File: src/rtl/part_event_arbiter.sv
// part_event_arbiter: round-robin arbiter feeding a registered x/y/range-class unit.
// Define PART_BIN_COUNT_EN to build the per-bin saturating event counters.
module part_event_arbiter #(
   parameter int NREQ = 4,
   parameter int W = 3,
   localparam int IDW = $clog2(NREQ)
) (
   input  logic              clk,
   input  logic              rst,
   input  logic [NREQ-1:0]   req_valid,
   output logic [NREQ-1:0]   req_ready,
   input  logic [NREQ*W-1:0] req_a,
   input  logic [NREQ*W-1:0] req_b,
   input  logic [NREQ*W-1:0] req_c,
   output logic              out_valid,
   input  logic              out_ready,
   output logic [W-1:0]      out_x,
   output logic [W-1:0]      out_y,
   output logic [1:0]        out_bin,
   output logic [IDW-1:0]    out_id,
   output logic [31:0]       bin_count
);
   localparam logic EMPTY = 1'b0;
   localparam logic FULL  = 1'b1;
   logic           state_q, state_d;
   logic [IDW-1:0] ptr_q, ptr_d, gnt, scan, id_q, id_d;
   logic           hit, can_accept;
   logic [W-1:0]   a_s, b_s, c_s, x_q, x_d, y_q, y_d;
   logic [1:0]     bin_s, bin_q, bin_d;
   always_comb begin
      can_accept = !rst && (state_q == EMPTY || out_ready);
      hit = 1'b0;
      gnt = '0;
      scan = '0;
      req_ready = '0;
      for (int k = 0; k < NREQ; k++) begin
         scan = IDW'((int'(ptr_q) + k) % NREQ);
         if (!hit && can_accept && req_valid[scan]) begin
            hit = 1'b1;
            gnt = scan;
         end
      end
      if (hit) req_ready[gnt] = 1'b1;
   end
   always_comb begin
      a_s = req_a[int'(gnt)*W +: W];
      b_s = req_b[int'(gnt)*W +: W];
      c_s = req_c[int'(gnt)*W +: W];
      bin_s = (a_s == '0) ? 2'd0 : (&a_s) ? 2'd3 : a_s[W-1] ? 2'd2 : 2'd1;
      state_d = hit ? FULL : out_ready ? EMPTY : state_q;
      ptr_d = hit ? ((int'(gnt) == NREQ-1) ? '0 : gnt + 1'b1) : ptr_q;
      x_d = hit ? (a_s & b_s) : x_q;
      y_d = hit ? ((b_s | c_s) ^ a_s) : y_q;
      bin_d = hit ? bin_s : bin_q;
      id_d = hit ? gnt : id_q;
   end
   always_ff @(posedge clk) begin
      if (rst) begin
         state_q <= EMPTY;
         ptr_q <= '0;
         x_q <= '0;
         y_q <= '0;
         bin_q <= '0;
         id_q <= '0;
      end else begin
         state_q <= state_d;
         ptr_q <= ptr_d;
         x_q <= x_d;
         y_q <= y_d;
         bin_q <= bin_d;
         id_q <= id_d;
      end
   end
   assign out_valid = state_q;
   assign out_x = x_q;
   assign out_y = y_q;
   assign out_bin = bin_q;
   assign out_id = id_q;
`ifdef PART_BIN_COUNT_EN
   logic [7:0] cnt_q [4];
   logic [7:0] cnt_d [4];
   always_comb begin
      for (int k = 0; k < 4; k++)
         cnt_d[k] = (hit && bin_s == 2'(k) && cnt_q[k] != 8'hff) ? cnt_q[k] + 8'd1 : cnt_q[k];
   end
   always_ff @(posedge clk) begin
      if (rst) begin
         for (int k = 0; k < 4; k++) cnt_q[k] <= '0;
      end else begin
         cnt_q <= cnt_d;
      end
   end
   assign bin_count = {cnt_q[3], cnt_q[2], cnt_q[1], cnt_q[0]};
`else
   assign bin_count = '0;
`endif
endmodule

File: config.mk
export PLATFORM = ihp-sg13g2
export DESIGN_NAME = part_event_arbiter
export DESIGN_NICKNAME = d
export VERILOG_FILES = /design/src/rtl/part_event_arbiter.sv
export SDC_FILE = /design/constraint.sdc
export NUM_CORES = 1
export LEC_CHECK = 0
export BUFFER_PORTS_ARGS = -buffer_cell sg13g2_buf_2
export CELL_PAD_IN_SITES_DETAIL_PLACEMENT = 0
export CELL_PAD_IN_SITES_GLOBAL_PLACEMENT = 2
export CORE_MARGIN = 30
export CORE_UTILIZATION = 21
export CTS_CLUSTER_SIZE = 5
export DETAILED_ROUTE_END_ITERATION = 10
export GPL_TIMING_DRIVEN = 0
export PLACE_DENSITY = 0.8
export SYNTH_ARGS = -nofsm -noshare
export SYNTH_HDL_FRONTEND = slang
export SYNTH_SLANG_ARGS = --single-unit
File: constraint.sdc
create_clock -name clk -period 1.5 [get_ports clk]
set_clock_uncertainty 0.2 [all_clocks]
set_input_delay 0.45 -clock clk [delete_from_list [all_inputs] [get_ports clk]]
set_output_delay 0.45 -clock clk [all_outputs]
set_load 0.005 [all_outputs]
=== Word level (Yosys, flattened, before mapping) ===
Index checks and enable logic that the tools add are counted.

* Bits in registers: 13
* Bits in latches: 0
* RAM bits: 0
* Bits in read-only memories: 0
* Bits of input ports: 43
* Output and inout bits: 47
* Logic and storage cells: 67
* Memories kept: 0

* Add/subtract/negate cells: 4
* Multiply operators: 1
* Divide/modulo/power cells: 0
* Magnitude comparators: 6
* Equality and inequality tests: 1
* Shifts and indexed selects: 3
* Mux-type cells: 25
* Bitwise operators: 4
* Reductions and logical operators: 17

{| class="wikitable"
|+ Operators by type and width
! operator !! count
|-
| variable part select 12 x 32 -> 3 bit || 2
|-
| 2-to-1 mux 2 bit || 8
|-
| < comparator 2 x 3 -> 1 bit (second input constant) || 5
|-
| variable part select 12 x 5 -> 3 bit || 1
|-
| 2-to-1 mux 1 bit || 11
|-
| logical AND 1 bit || 9
|-
| binary-select mux 1 bit (select 2 bit) || 4
|-
| adder 2 x 1 -> 2 bit (second input constant) || 2
|-
| adder 2 bit (second input constant) || 2
|-
| logical NOT 1 bit || 4
|-
| multiplier 2 x 2 -> 4 bit (second input constant) || 1
|-
| 2-to-1 mux 4 bit || 1
|-
| AND 3 bit || 1
|-
| logical NOT 3 bit || 1
|-
| bitwise OR 3 bit || 1
|-
| AND reduction 3 bit || 1
|-
| bitwise XOR 3 bit || 1
|-
| demux 1 bit (select 2 bit) || 1
|-
| == test 2 x 1 -> 1 bit (second input constant) || 1
|-
| greater-or-equal comparator 2 x 1 -> 1 bit (second input constant) || 1
|-
| nonzero test 2 bit || 1
|-
| logical OR 1 bit || 1
|-
| inverter 1 bit || 1
|}

=== Depth between registers and ports, before layout ===
Gate-level depths: netlist of the first run.

* Word-level depth: 22
* Mapped depth: 9
* Depth with buffers taken out: 7

=== Least setup slack after synthesis of the first run ===
OpenSTA, ideal clock, no wires.

* Path kind: input-to-output
* Start: input req_valid[0]
* End: output req_ready[2]
* Data arrival time: 1.057 ns
* Data required time: 0.850 ns
* Path slack: -0.207 ns
* Cell stages on the path: 6
* Buffers on the path: 2
* Path through: a21oi_1 o21ai_1 a221oi_1 buf_4 buf_8 and2_1

* Cells in the longest elaborated chain, start to end: 21
* Elaborated cells on any way between the ends: 32
* Classes of those cells: order compare: 2; mux: 19; reduce/logical: 11

{| class="wikitable"
|+ RTL lines
! element !! line !! source
|-
| start, declared || 10 || <nowiki>input logic [NREQ-1:0] req_valid,</nowiki>
|-
| binary-select mux 1 bit (select 2 bit) || 38 || <nowiki>if (!hit && can_accept && req_valid[scan]) begin</nowiki>
|-
| 2-to-1 mux 1 bit (not written as such) || 38 ||
|-
| logical AND 1 bit || 38 ||
|-
| 2-to-1 mux 1 bit || 38 ||
|-
| logical NOT 1 bit || 38 ||
|-
| logical AND 1 bit (2 in series) || 38 ||
|-
| 2-to-1 mux 1 bit || 38 ||
|-
| logical NOT 1 bit || 38 ||
|-
| [3 not listed] || - ||
|-
| logical NOT 1 bit || 38 ||
|-
| logical AND 1 bit (2 in series) || 38 ||
|-
| 2-to-1 mux 2 bit || 38 ||
|-
| < comparator 2 x 3 -> 1 bit (not written as such) / greater-or-equal comparator 2 x 1 -> 1 bit (equally long branches) || 43 || <nowiki>if (hit) req_ready[gnt] = 1'b1;</nowiki>
|-
| logical AND 1 bit (not written as such) || 43 ||
|-
| 2-to-1 mux 1 bit (not written as such) || 43 ||
|-
| demux 1 bit (select 2 bit) || 43 ||
|-
| 2-to-1 mux 4 bit * || 43 ||
|-
| end, declared || 11 || <nowiki>output logic [NREQ-1:0] req_ready,</nowiki>
|}

Every way passes the cells marked *; elsewhere a longest branch is shown, timed or not. The select of a mux whose other input is x is not followed.

=== Worst setup path in the final report of the first run ===
* Start: input req_valid[2]
* End: output req_ready[1]

The elaborated chain is that of the path after synthesis.

==> results of run 1 <==
cell type report:
cell class	instances	area, µm²
Buffer	38	375.6
Clock buffer	3	43.55
Clock inverter	1	5.443
Fill cell	642	5788
Inverter	8	45.36
Multi-Input combinational cell	78	1056
Sequential cell	13	636.9
Tie cell	45	326.6
Timing Repair Buffer	83	976.1
cells by family (layout without fill, tap and decap cells):
logic type             after synthesis  after routing
AO/OA/AOI/OAI                       18             18
XOR/XNOR                             3              3
buffers and inverters               46            133
flip-flops                          13             13
multiplexers                        10             10
other                                2             45
AND/OR/NAND/NOR                     47             47
metal layers:
metal   vias up  part of all wire
Metal1      671                 -
Metal2      466              0.48
Metal3        8              0.50
Metal4        0             0.017
Metal5        -                 0
power groups by stage:
stage / Sequential (mW) / Combinational, mW / Clock [mW]
after floorplan: 0.524 / 0.167 / 0
after global routing: 0.520 / 0.382 / 0.173
after global placement: 0.525 / 0.264 / 0
final: 0.518 / 0.349 / 0.162
after detailed placement: 0.525 / 0.269 / 0
after CTS: 0.518 / 0.333 / 0.161
per-stage QoR:
stage	cells	setup TNS (ns)
after floorplan	182	-1.405
after global placement	239	-4.627
after detailed placement	243	-7.953
after CTS	268	-5.103
after global routing	269	-5.735
final	269	-4.560
synth_stat cells:
library cell	number
or2_1	1
mux4_1	10
nor2_1	15
a221oi_1	1
and3_1	1
buf_8	2
a21oi_1	10
dfrbpq_1	13
nand3b_1	3
o21ai_1	6
buf_1	34
nor3_2	1
nand2b_1	5
xor2_1	2
buf_4	2
nand4_1	1
nor3_1	2
nand2b_2	1
nor2b_1	2
nor2b_2	1
xnor2_1	1
tielo	1
nand3_1	2
a21o_1	1
tiehi	1
nand2_1	10
inv_1	8
and2_1	2
state kept, by name (all words and copies together), names as in the netlist:
signal     flops
out_bin        2
out_id         2
out_valid      1
out_x          3
out_y          3
ptr_q          2
critical path: cells and delay by family:
| family | cells | cell delay, ns |
|---|---|---|
| simple gates | 3 | 0.32 |
| compound gates | 1 | 0.09 |
| buf+inv | 5 | 0.43 |
what timing repair did:
action	in CTS	in global routing
setup buffers	21	4
gates resized for setup	29	15
endpoints found under the setup margin	14	14
pin swaps	10	10
hold endpoints to repair	0	0
worst paths after layout:
| path | startpoint | to | slack, ns | depth (start not counted) |
|---|---|---|---|---|
| worst max-delay path | req_valid[2] | req_ready[1] | -0.44 | 9 |
| worst min-delay path | out_x[1]$_SDFFE_PP0P_ | out_x[1]$_SDFFE_PP0P_ | 0.10 | 2 |
| worst max register to register | ptr_q[0]$_SDFFE_PP0P_ | ptr_q[1]$_SDFFE_PP0P_ | -0.27 | 15 |
| worst min register to register | out_x[1]$_SDFFE_PP0P_ | out_x[1]$_SDFFE_PP0P_ | 0.10 | 2 |
==> run metrics, run 1 <==
status finished, violations left; failing checks negative setup slack; share of cells above drive strength 1 0.3234; FP Rows 25; Die Wd 158.3 µm; routed length on Metal2 3.438 mm; I/O Buffers 57; global-route wire length before repair ~9.9 mm; PD cells about 300 nW/µm²; switching power approximately 0.23 mW; 1st-iter DRT viols 26; Post-Route WL about 7 mm; GRT overflow 0; layer with the highest usage Metal2; Syn Std Cell Area around 2000 µm²; Critical Path RT roughly 0.85 ns; post-place setup slack -0.6986 ns; final hold viol count 0; Slew Viols, Final 0; final setup vio count 13; vias ~1100; clk buf depth 2; worst rel slew slack 0.8564; Inserted Diodes 0; post-synthesis mux area share 0.1878; placed standard-cell area between 2000 and 3000 µm²; Core Area between 9000 and 10000 µm²; most frequent cells in the layout 56 x buf_2, 51 x buf_1, 32 x tielo; Yosys warning count 1; htree depth 1; Internal Power slightly below 0.8 mW; HP Class reg -> reg; hold_buf cts 0; #FFs+latches synth 13; xor-xnor portion of the synthesized cell area 0.02147; Flop pwr share 0.504; actual slew at the worst max-slew pin ~0.36 ns; slowest library cell on the worst path nand4_1; max-fanout violation count 0; Final nets 313; Metal3 wire len roughly 3.6 mm; MaxCap Viol Count 0; Metal2 Use GR 0.08613; CP cell instances buf_16, nor2b_2, o21ai_1, nand4_1, buf_8, buf_16, buf_16, nor2_2, buf_2; Clk Latency, worst-skew pair ~0.18 ns; clock root cell buf_4; Final Cycle Share 1.291; initial antenna violation count 0; pin count of the biggest net entering global routing 9; post-DP HPWL ~6.2 mm; clock power share 0.157; crit path kind in -> out; RSZ-0062 raised after global routing true; minimum clock period roughly 1.9 ns; gp weighted congestion ~0.58; via density per instance 4.257; GR Util All Layers 0.03853; CP Max Fanout 7; top-area cell type share of the netlist area 0.3140; combinational power share 0.339; compound-cell area share of the yosys netlist 0.08497; Simple-Gate Fraction of Synth Area 0.2039; drt drc 0; area delta synth->final 70.84%; hold_ws roughly 0.1 ns; leading cell type in the layout, fill and taps excluded buf_2; Metal4 routed WL 119 µm; Avg Inst Size Synth 14.59 µm²; fin util 0.3745; distinct cell type count after synthesis 28; # Taps 0; Initial Util 0.2192; Die Footprint roughly 25000 µm²; Metal4 usage in global routing 0.002964; Area contributors post-synth dfrbpq_1 31%, mux4_1 19%, buf_1 12%; Final Cell Area around 3500 µm²; number of global-route vias before repair ~1300; Final WS setup -0.4362 ns; maximum vdd drop slightly below 0.003 V; Seq/Total Area, Yosys 0.3140; crit-path max cell delay about 0.18 ns; Design Power about 1.0 mW; Metal3 Use GR 0.06725; register clock-pin slew on the reported worst setup and hold paths 0.05 ns; CP endpoint kind output pin; DRT antenna net count 0; fmax between 500 and 600 MHz; Worst Path Arrival roughly 1.3 ns; Crit path top cell by count buf_16; WL/cell ~27 µm; main combinational cell family by area after synthesis simple AND/OR/NAND/NOR gates; Post-Synthesis Cells roughly 140; total CTS buffers 3; Sw Share 0.2283; Die Ht approximately 160 µm; most area-hungry cell type in the Yosys netlist dfrbpq_1; P_leak roughly 380 nW; DRT Pass-1 Iters 4; critical path launch point type input pin; # IOs 90; TritonCTS Sinks 13; TritonCTS clock tree built
Note: power is estimated with default switching activity, not from simulation.
==> run 2, diff against run 1 <==
- CELL_PAD_IN_SITES_DETAIL_PLACEMENT: 0 -> 1
- CELL_PAD_IN_SITES_GLOBAL_PLACEMENT: 2 -> 1
- CORE_UTILIZATION: 21 -> 28
- CTS_CLUSTER_DIAMETER: default -> 200
- PLACE_DENSITY: 0.8 -> 0.83
==> run 2 against run 1 <==
  * The run still ends with negative setup slack unresolved
  * Hold slack improved by 0.0062 ns
  * Critical path depth did not move
  * Total power fell by 1.1%
  * Fmax fell by 1.9%
  * Largest power group unchanged
  * Core utilization rose by 11 points
  * Combinational power fell by 2%
  * Worst setup slack got worse by 0.038 ns
  * Clock-buffer cell count did not move
  * Non-clock buffer count fell by 5
  * Die area fell by 16%
  * Final area fell by 2.6%
  * Register-to-register slack got worse by 0.06 ns
==> run metrics, run 2 (synthesized netlist as in run 1, its figures left out) <==
final hold viol count 0; Core Area 7025 µm²; fin cells between 200 and 300; post-DP HPWL roughly 6.4 mm; switching power about 0.23 mW; GRT overflow 0; failing checks negative setup slack; TritonCTS Sinks 13; Worst Path Arrival approximately 1.3 ns; Internal Power slightly below 0.8 mW; Die Footprint 21060 µm²; actual slew at the worst max-slew pin approximately 0.20 ns; share of cells above drive strength 1 0.3144; Sw Share 0.2304; CP Max Fanout 4; Post-Route WL 7.861 mm; Inst Count DP around 240; Slew Viols, Final 0; I/O Buffers 57; Final Cycle Share 1.316; PD cells 301.6 nW/µm²; Design Power 1.018 mW; number of global-route vias before repair roughly 1300; 1st-iter DRT viols 45; area delta synth->final 66.37%; maximum vdd drop approximately 0.0019 V; via density per instance around 4.6; Die Wd around 150 µm; RSZ-0062 raised after global routing true; Initial Util 0.2887; WL/cell 29.78 µm; Clk Latency, worst-skew pair around 0.18 ns; # Taps 0; leading cell type in the layout, fill and taps excluded buf_2; Final nets around 310; Fillers between 500 and 600; drt drc 0; total CTS buffers 3; Inserted Diodes 0; global-route wire length before repair about 11 mm; clock power share 0.155; htree depth 1; GR Util All Layers 0.04885; register clock-pin slew on the reported worst setup and hold paths 0.05 ns; Die Ht 145.1 µm; minimum clock period just under 2 ns; most frequent cells in the layout 55 x buf_2, 48 x buf_1, 32 x tielo; CP endpoint kind output pin; clk buf depth 2; crit path kind in -> out; TritonCTS clock tree built; status finished, violations left; FF-to-FF setup slack -0.33 ns; Critical Path RT between 0.8 and 0.9 ns; clock root cell buf_4; DRT Pass-1 Iters 4; critical path launch point type input pin; # IOs 90; final setup vio count 13; vias ~1200; MaxCap Viol Count 0; max-fanout violation count 0; DRT antenna net count 0; Final WS setup -0.4742 ns; P_leak between 200 and 250 nW; pin count of the biggest net entering global routing 9; FP Rows 22; HP Class reg -> reg; fmax between 500 and 600 MHz; worst rel slew slack 0.9189; Flop pwr share 0.511; initial antenna violation count 0; gp weighted congestion between 0.5 and 0.6; combinational power share 0.335
run 2: changes by cell type in the layout (fill, tap and decap cells not counted), sizes merged:
cell	change
buf	-5
run 2: path summary, 6_finish.rpt:
| check | from | end | cells after the start |
|---|---|---|---|
| setup / recovery | req_valid[0] | req_ready[2] | 9 |
| hold / removal | out_x[1]$_SDFFE_PP0P_ | out_x[1]$_SDFFE_PP0P_ | 2 |
| setup reg to reg | ptr_q[1]$_SDFFE_PP0P_ | out_bin[0]$_SDFFE_PP0P_ | 12 |
| hold reg to reg | out_x[1]$_SDFFE_PP0P_ | out_x[1]$_SDFFE_PP0P_ | 2 |
run 2: per-stage QoR:
stage	setup WS (ns)	setup TNS, ns	hold slack (ns)	utilization	cell area, µm²
2_1_floorplan	-0.1839	-1.405	0.08110	-	2375
3_3_place_gp	-0.4163	-4.232	0.08645	0.4117	2892
3_5_place_dp	-0.7190	-8.091	0.09081	0.4158	2921
4_1_cts	-0.4446	-4.734	0.1080	0.4739	3329
5_1_grt	-0.5250	-6.039	0.1226	0.4804	3375
6_report	-0.4742	-5.102	0.1079	0.4804	3375
run 2: per-layer routing:
metal	part of all wire	routed length [µm]	up-vias	track usage
Metal1	-	-	664	-
Metal2	0.48	3737	508	0.1167
Metal3	0.48	3737	30	0.08238
Metal4	0.049	387	0	0
Metal5	0	0	-	0
run 2: worst max-delay path: stages:
cell and delay [ns]:
buf_16 0.06, a21oi_2 0.07, o21ai_1 0.08, a221oi_1 0.18, buf_4 0.16, buf_16 0.08
buf_16 0.06, and2_1 0.09, buf_2 0.08
run 2: area by class of cell:
cell class,count,area [µm²],area share
inverters,8,48.99,0.01452
clock buffers,3,43.55,0.01290
clock inverters,1,5.443,0.001613
plain buffers,38,375.6,0.1113
multi-input cells,78,1047,0.3102
tie cells,45,326.6,0.09677
flip-flops and latches,13,636.9,0.1887
repair buffers,78,890.9,0.2640
run 2: timing repair:
action,4_1_cts,5_1_grt
gates resized for setup,25,13
endpoints found under the setup margin,13,14
setup buffers,16,4
hold buffers,0,0
pin swaps,8,8
run 2: power by group through the flow:
stage / Clock (mW) / Sequential, mW / Combinational (mW)
after global placement: 0 / 0.525 / 0.260
after floorplan: 0 / 0.524 / 0.167
final: 0.157 / 0.520 / 0.341
after detailed placement: 0 / 0.526 / 0.268
after global routing: 0.171 / 0.522 / 0.372
after CTS: 0.156 / 0.519 / 0.324
==> run 3, diff against run 2 <==
- GPL_TIMING_DRIVEN: 0 -> default
==> run 3 against run 2 <==
  * The flow still finishes with violations (negative setup slack)
  * Flip-flop and latch count is the same
  * Register-to-register slack gained 0.07 ns
  * Total power shrank 5.5%
  * Clock-buffer cell count unchanged
  * Via count is 7.5% lower
  * Critical path depth shrank 1
  * Hold slack worse by 0.0083 ns
  * Global-route usage is 0.31 points lower
  * Critical endpoint unchanged
  * Largest cell class is now multi-input combinational cells
==> run metrics, run 3 (synthesized netlist as in run 1, its figures left out) <==
Die Wd 145.1 µm; Slew Viols, Final 0; via density per instance ~4.7; Hold Path Depth 2; hold_buf cts 0; Post-Route WL 7.278 mm; FF-to-FF setup slack -0.26 ns; clock root cell buf_4; Multi-input gate area approximately 1100 µm²; global-route wire length before repair 10.35 mm; Final Cycle Share 1.267; 1st-iter DRT viols 52; switching power around 0.22 mW; combinational power share 0.301; initial antenna violation count 0; MaxCap Viol Count 0; maximum vdd drop around 0.0019 V; CP endpoint kind output pin; DRT Pass-1 Iters 4; actual slew at the worst max-slew pin approximately 0.17 ns; CP Max Fanout 6; Flop pwr share 0.543; I/O Buffers 57; Sw Share 0.2264; HP Class reg -> reg; Core Area about 7000 µm²; Critical Path RT 0.85 ns; RSZ-0062 raised after global routing true; fmax approximately 530 MHz; FP Rows 22; Inserted Diodes 0; Metal4 routed WL 127 µm; sum of negative setup slack -3.929 ns; GRT overflow 0; post-place setup slack -0.4312 ns; clk buf depth 2; clock power share 0.156; total CTS buffers 3; Final Cell Area around 3000 µm²; routed length on Metal2 between 3 and 4 mm; critical path launch point type input pin; most frequent cells in the layout 61 x buf_2, 32 x tielo, 20 x buf_1; placed standard-cell area roughly 2800 µm²; PD cells 321.1 nW/µm²; failing checks negative setup slack; TritonCTS clock tree built; R2R cell count 10; Final nets 280; Metal3 wire len 3.449 mm; drt drc 0; TritonCTS Sinks 13; register clock-pin slew on the reported worst setup and hold paths approximately 0.04 ns; Initial Util 0.2887; # IOs 90; DRT antenna net count 0; leading cell type in the layout, fill and taps excluded buf_2; final hold viol count 0; gp weighted congestion around 0.60; post-DP HPWL just over 6 mm; number of global-route vias before repair roughly 1300; area delta synth->final 47.67%; crit path kind in -> out; htree depth 1; WL/cell roughly 31 µm; Fillers 548; vias about 1100; share of cells above drive strength 1 0.3602; Final WS setup -0.4003 ns; # Taps 0; minimum clock period around 1.9 ns; Internal Power between 0.7 and 0.8 mW; final setup vio count 13; fin util 0.4264; status finished, violations left; max-fanout violation count 0; Clk Latency, worst-skew pair 0.18 ns; register area roughly 640 µm²; Worst Path Arrival between 1 and 1.5 ns; worst rel slew slack 0.9317; P_leak ~240 nW; pin count of the biggest net entering global routing 9; GR Util All Layers 0.04580; Die Footprint 21060 µm²; Die Ht approximately 150 µm
run 3: changes by cell type in the layout (fill, tap and decap cells not counted):
cell | before | now
buf_1 | 48 | 20
buf_2 | 55 | 61
buf_16 | 6 | 2
buf_8 | 5 | 2
buf_4 | 5 | 6
inv_2 | 0 | 1
inv_4 | 1 | 0
nor2b_1 | 1 | 0
nor2b_2 | 2 | 3
nor3_1 | 1 | 0
nor3_2 | 2 | 3
run 3: final cells by class:
cell class / instances / share of cell area
clock buffers: 3 / 0.01454
clock inverters: 1 / 0.001817
multi-input cells: 78 / 0.3531
flip-flops and latches: 13 / 0.2126
repair buffers: 88 / 0.2938
tie cells: 45 / 0.1090
inverters: 8 / 0.01514
run 3: final timing paths:
check                                            from               endpoint
worst max-delay path                     req_valid[0]           req_ready[2]
worst min-delay path            out_x[1]$_SDFFE_PP0P_  out_x[1]$_SDFFE_PP0P_
worst max register to register  ptr_q[0]$_SDFFE_PP0P_  out_y[0]$_SDFFE_PP0P_
worst min register to register  out_x[1]$_SDFFE_PP0P_  out_x[1]$_SDFFE_PP0P_
run 3: per-stage QoR:
step	instances	total power, mW	hold slack, ns
floorplan	182	0.6912	0.08110
global placement	224	0.7821	0.08468
detailed placement	224	0.7877	0.09175
CTS	236	0.9552	0.1049
global route	236	1.010	0.1213
finish	236	0.9618	0.09965
run 3: power by group through the flow:
stage,logic [mW],registers (mW),clock network [mW]
floorplan,0.167,0.524,0
global placement,0.256,0.526,0
CTS,0.279,0.521,0.155
global route,0.319,0.523,0.168
finish,0.289,0.522,0.150
detailed placement,0.261,0.527,0
run 3: timing repair:
action	CTS	global route
setup buffers	9	2
pin swaps	4	6
resized for setup	10	7
setup endpoints to repair	13	16
cloned	0	0
run 3: worst max-delay path, stage by stage:
cell     delay (ns)
buf_8          0.06
nor2b_2        0.08
o21ai_1        0.13
nand4_1        0.16
buf_1          0.11
buf_4          0.09
and2_1         0.09
buf_2          0.08
run 3: layer usage:
| layer | vias up | global-route usage | part of all wire |
|---|---|---|---|
| Metal5 | - | 0 | 0 |
| Metal4 | 0 | 0.001896 | 0.017 |
| Metal3 | 13 | 0.07714 | 0.47 |
| Metal2 | 490 | 0.1076 | 0.51 |
| Metal1 | 609 | - | - |
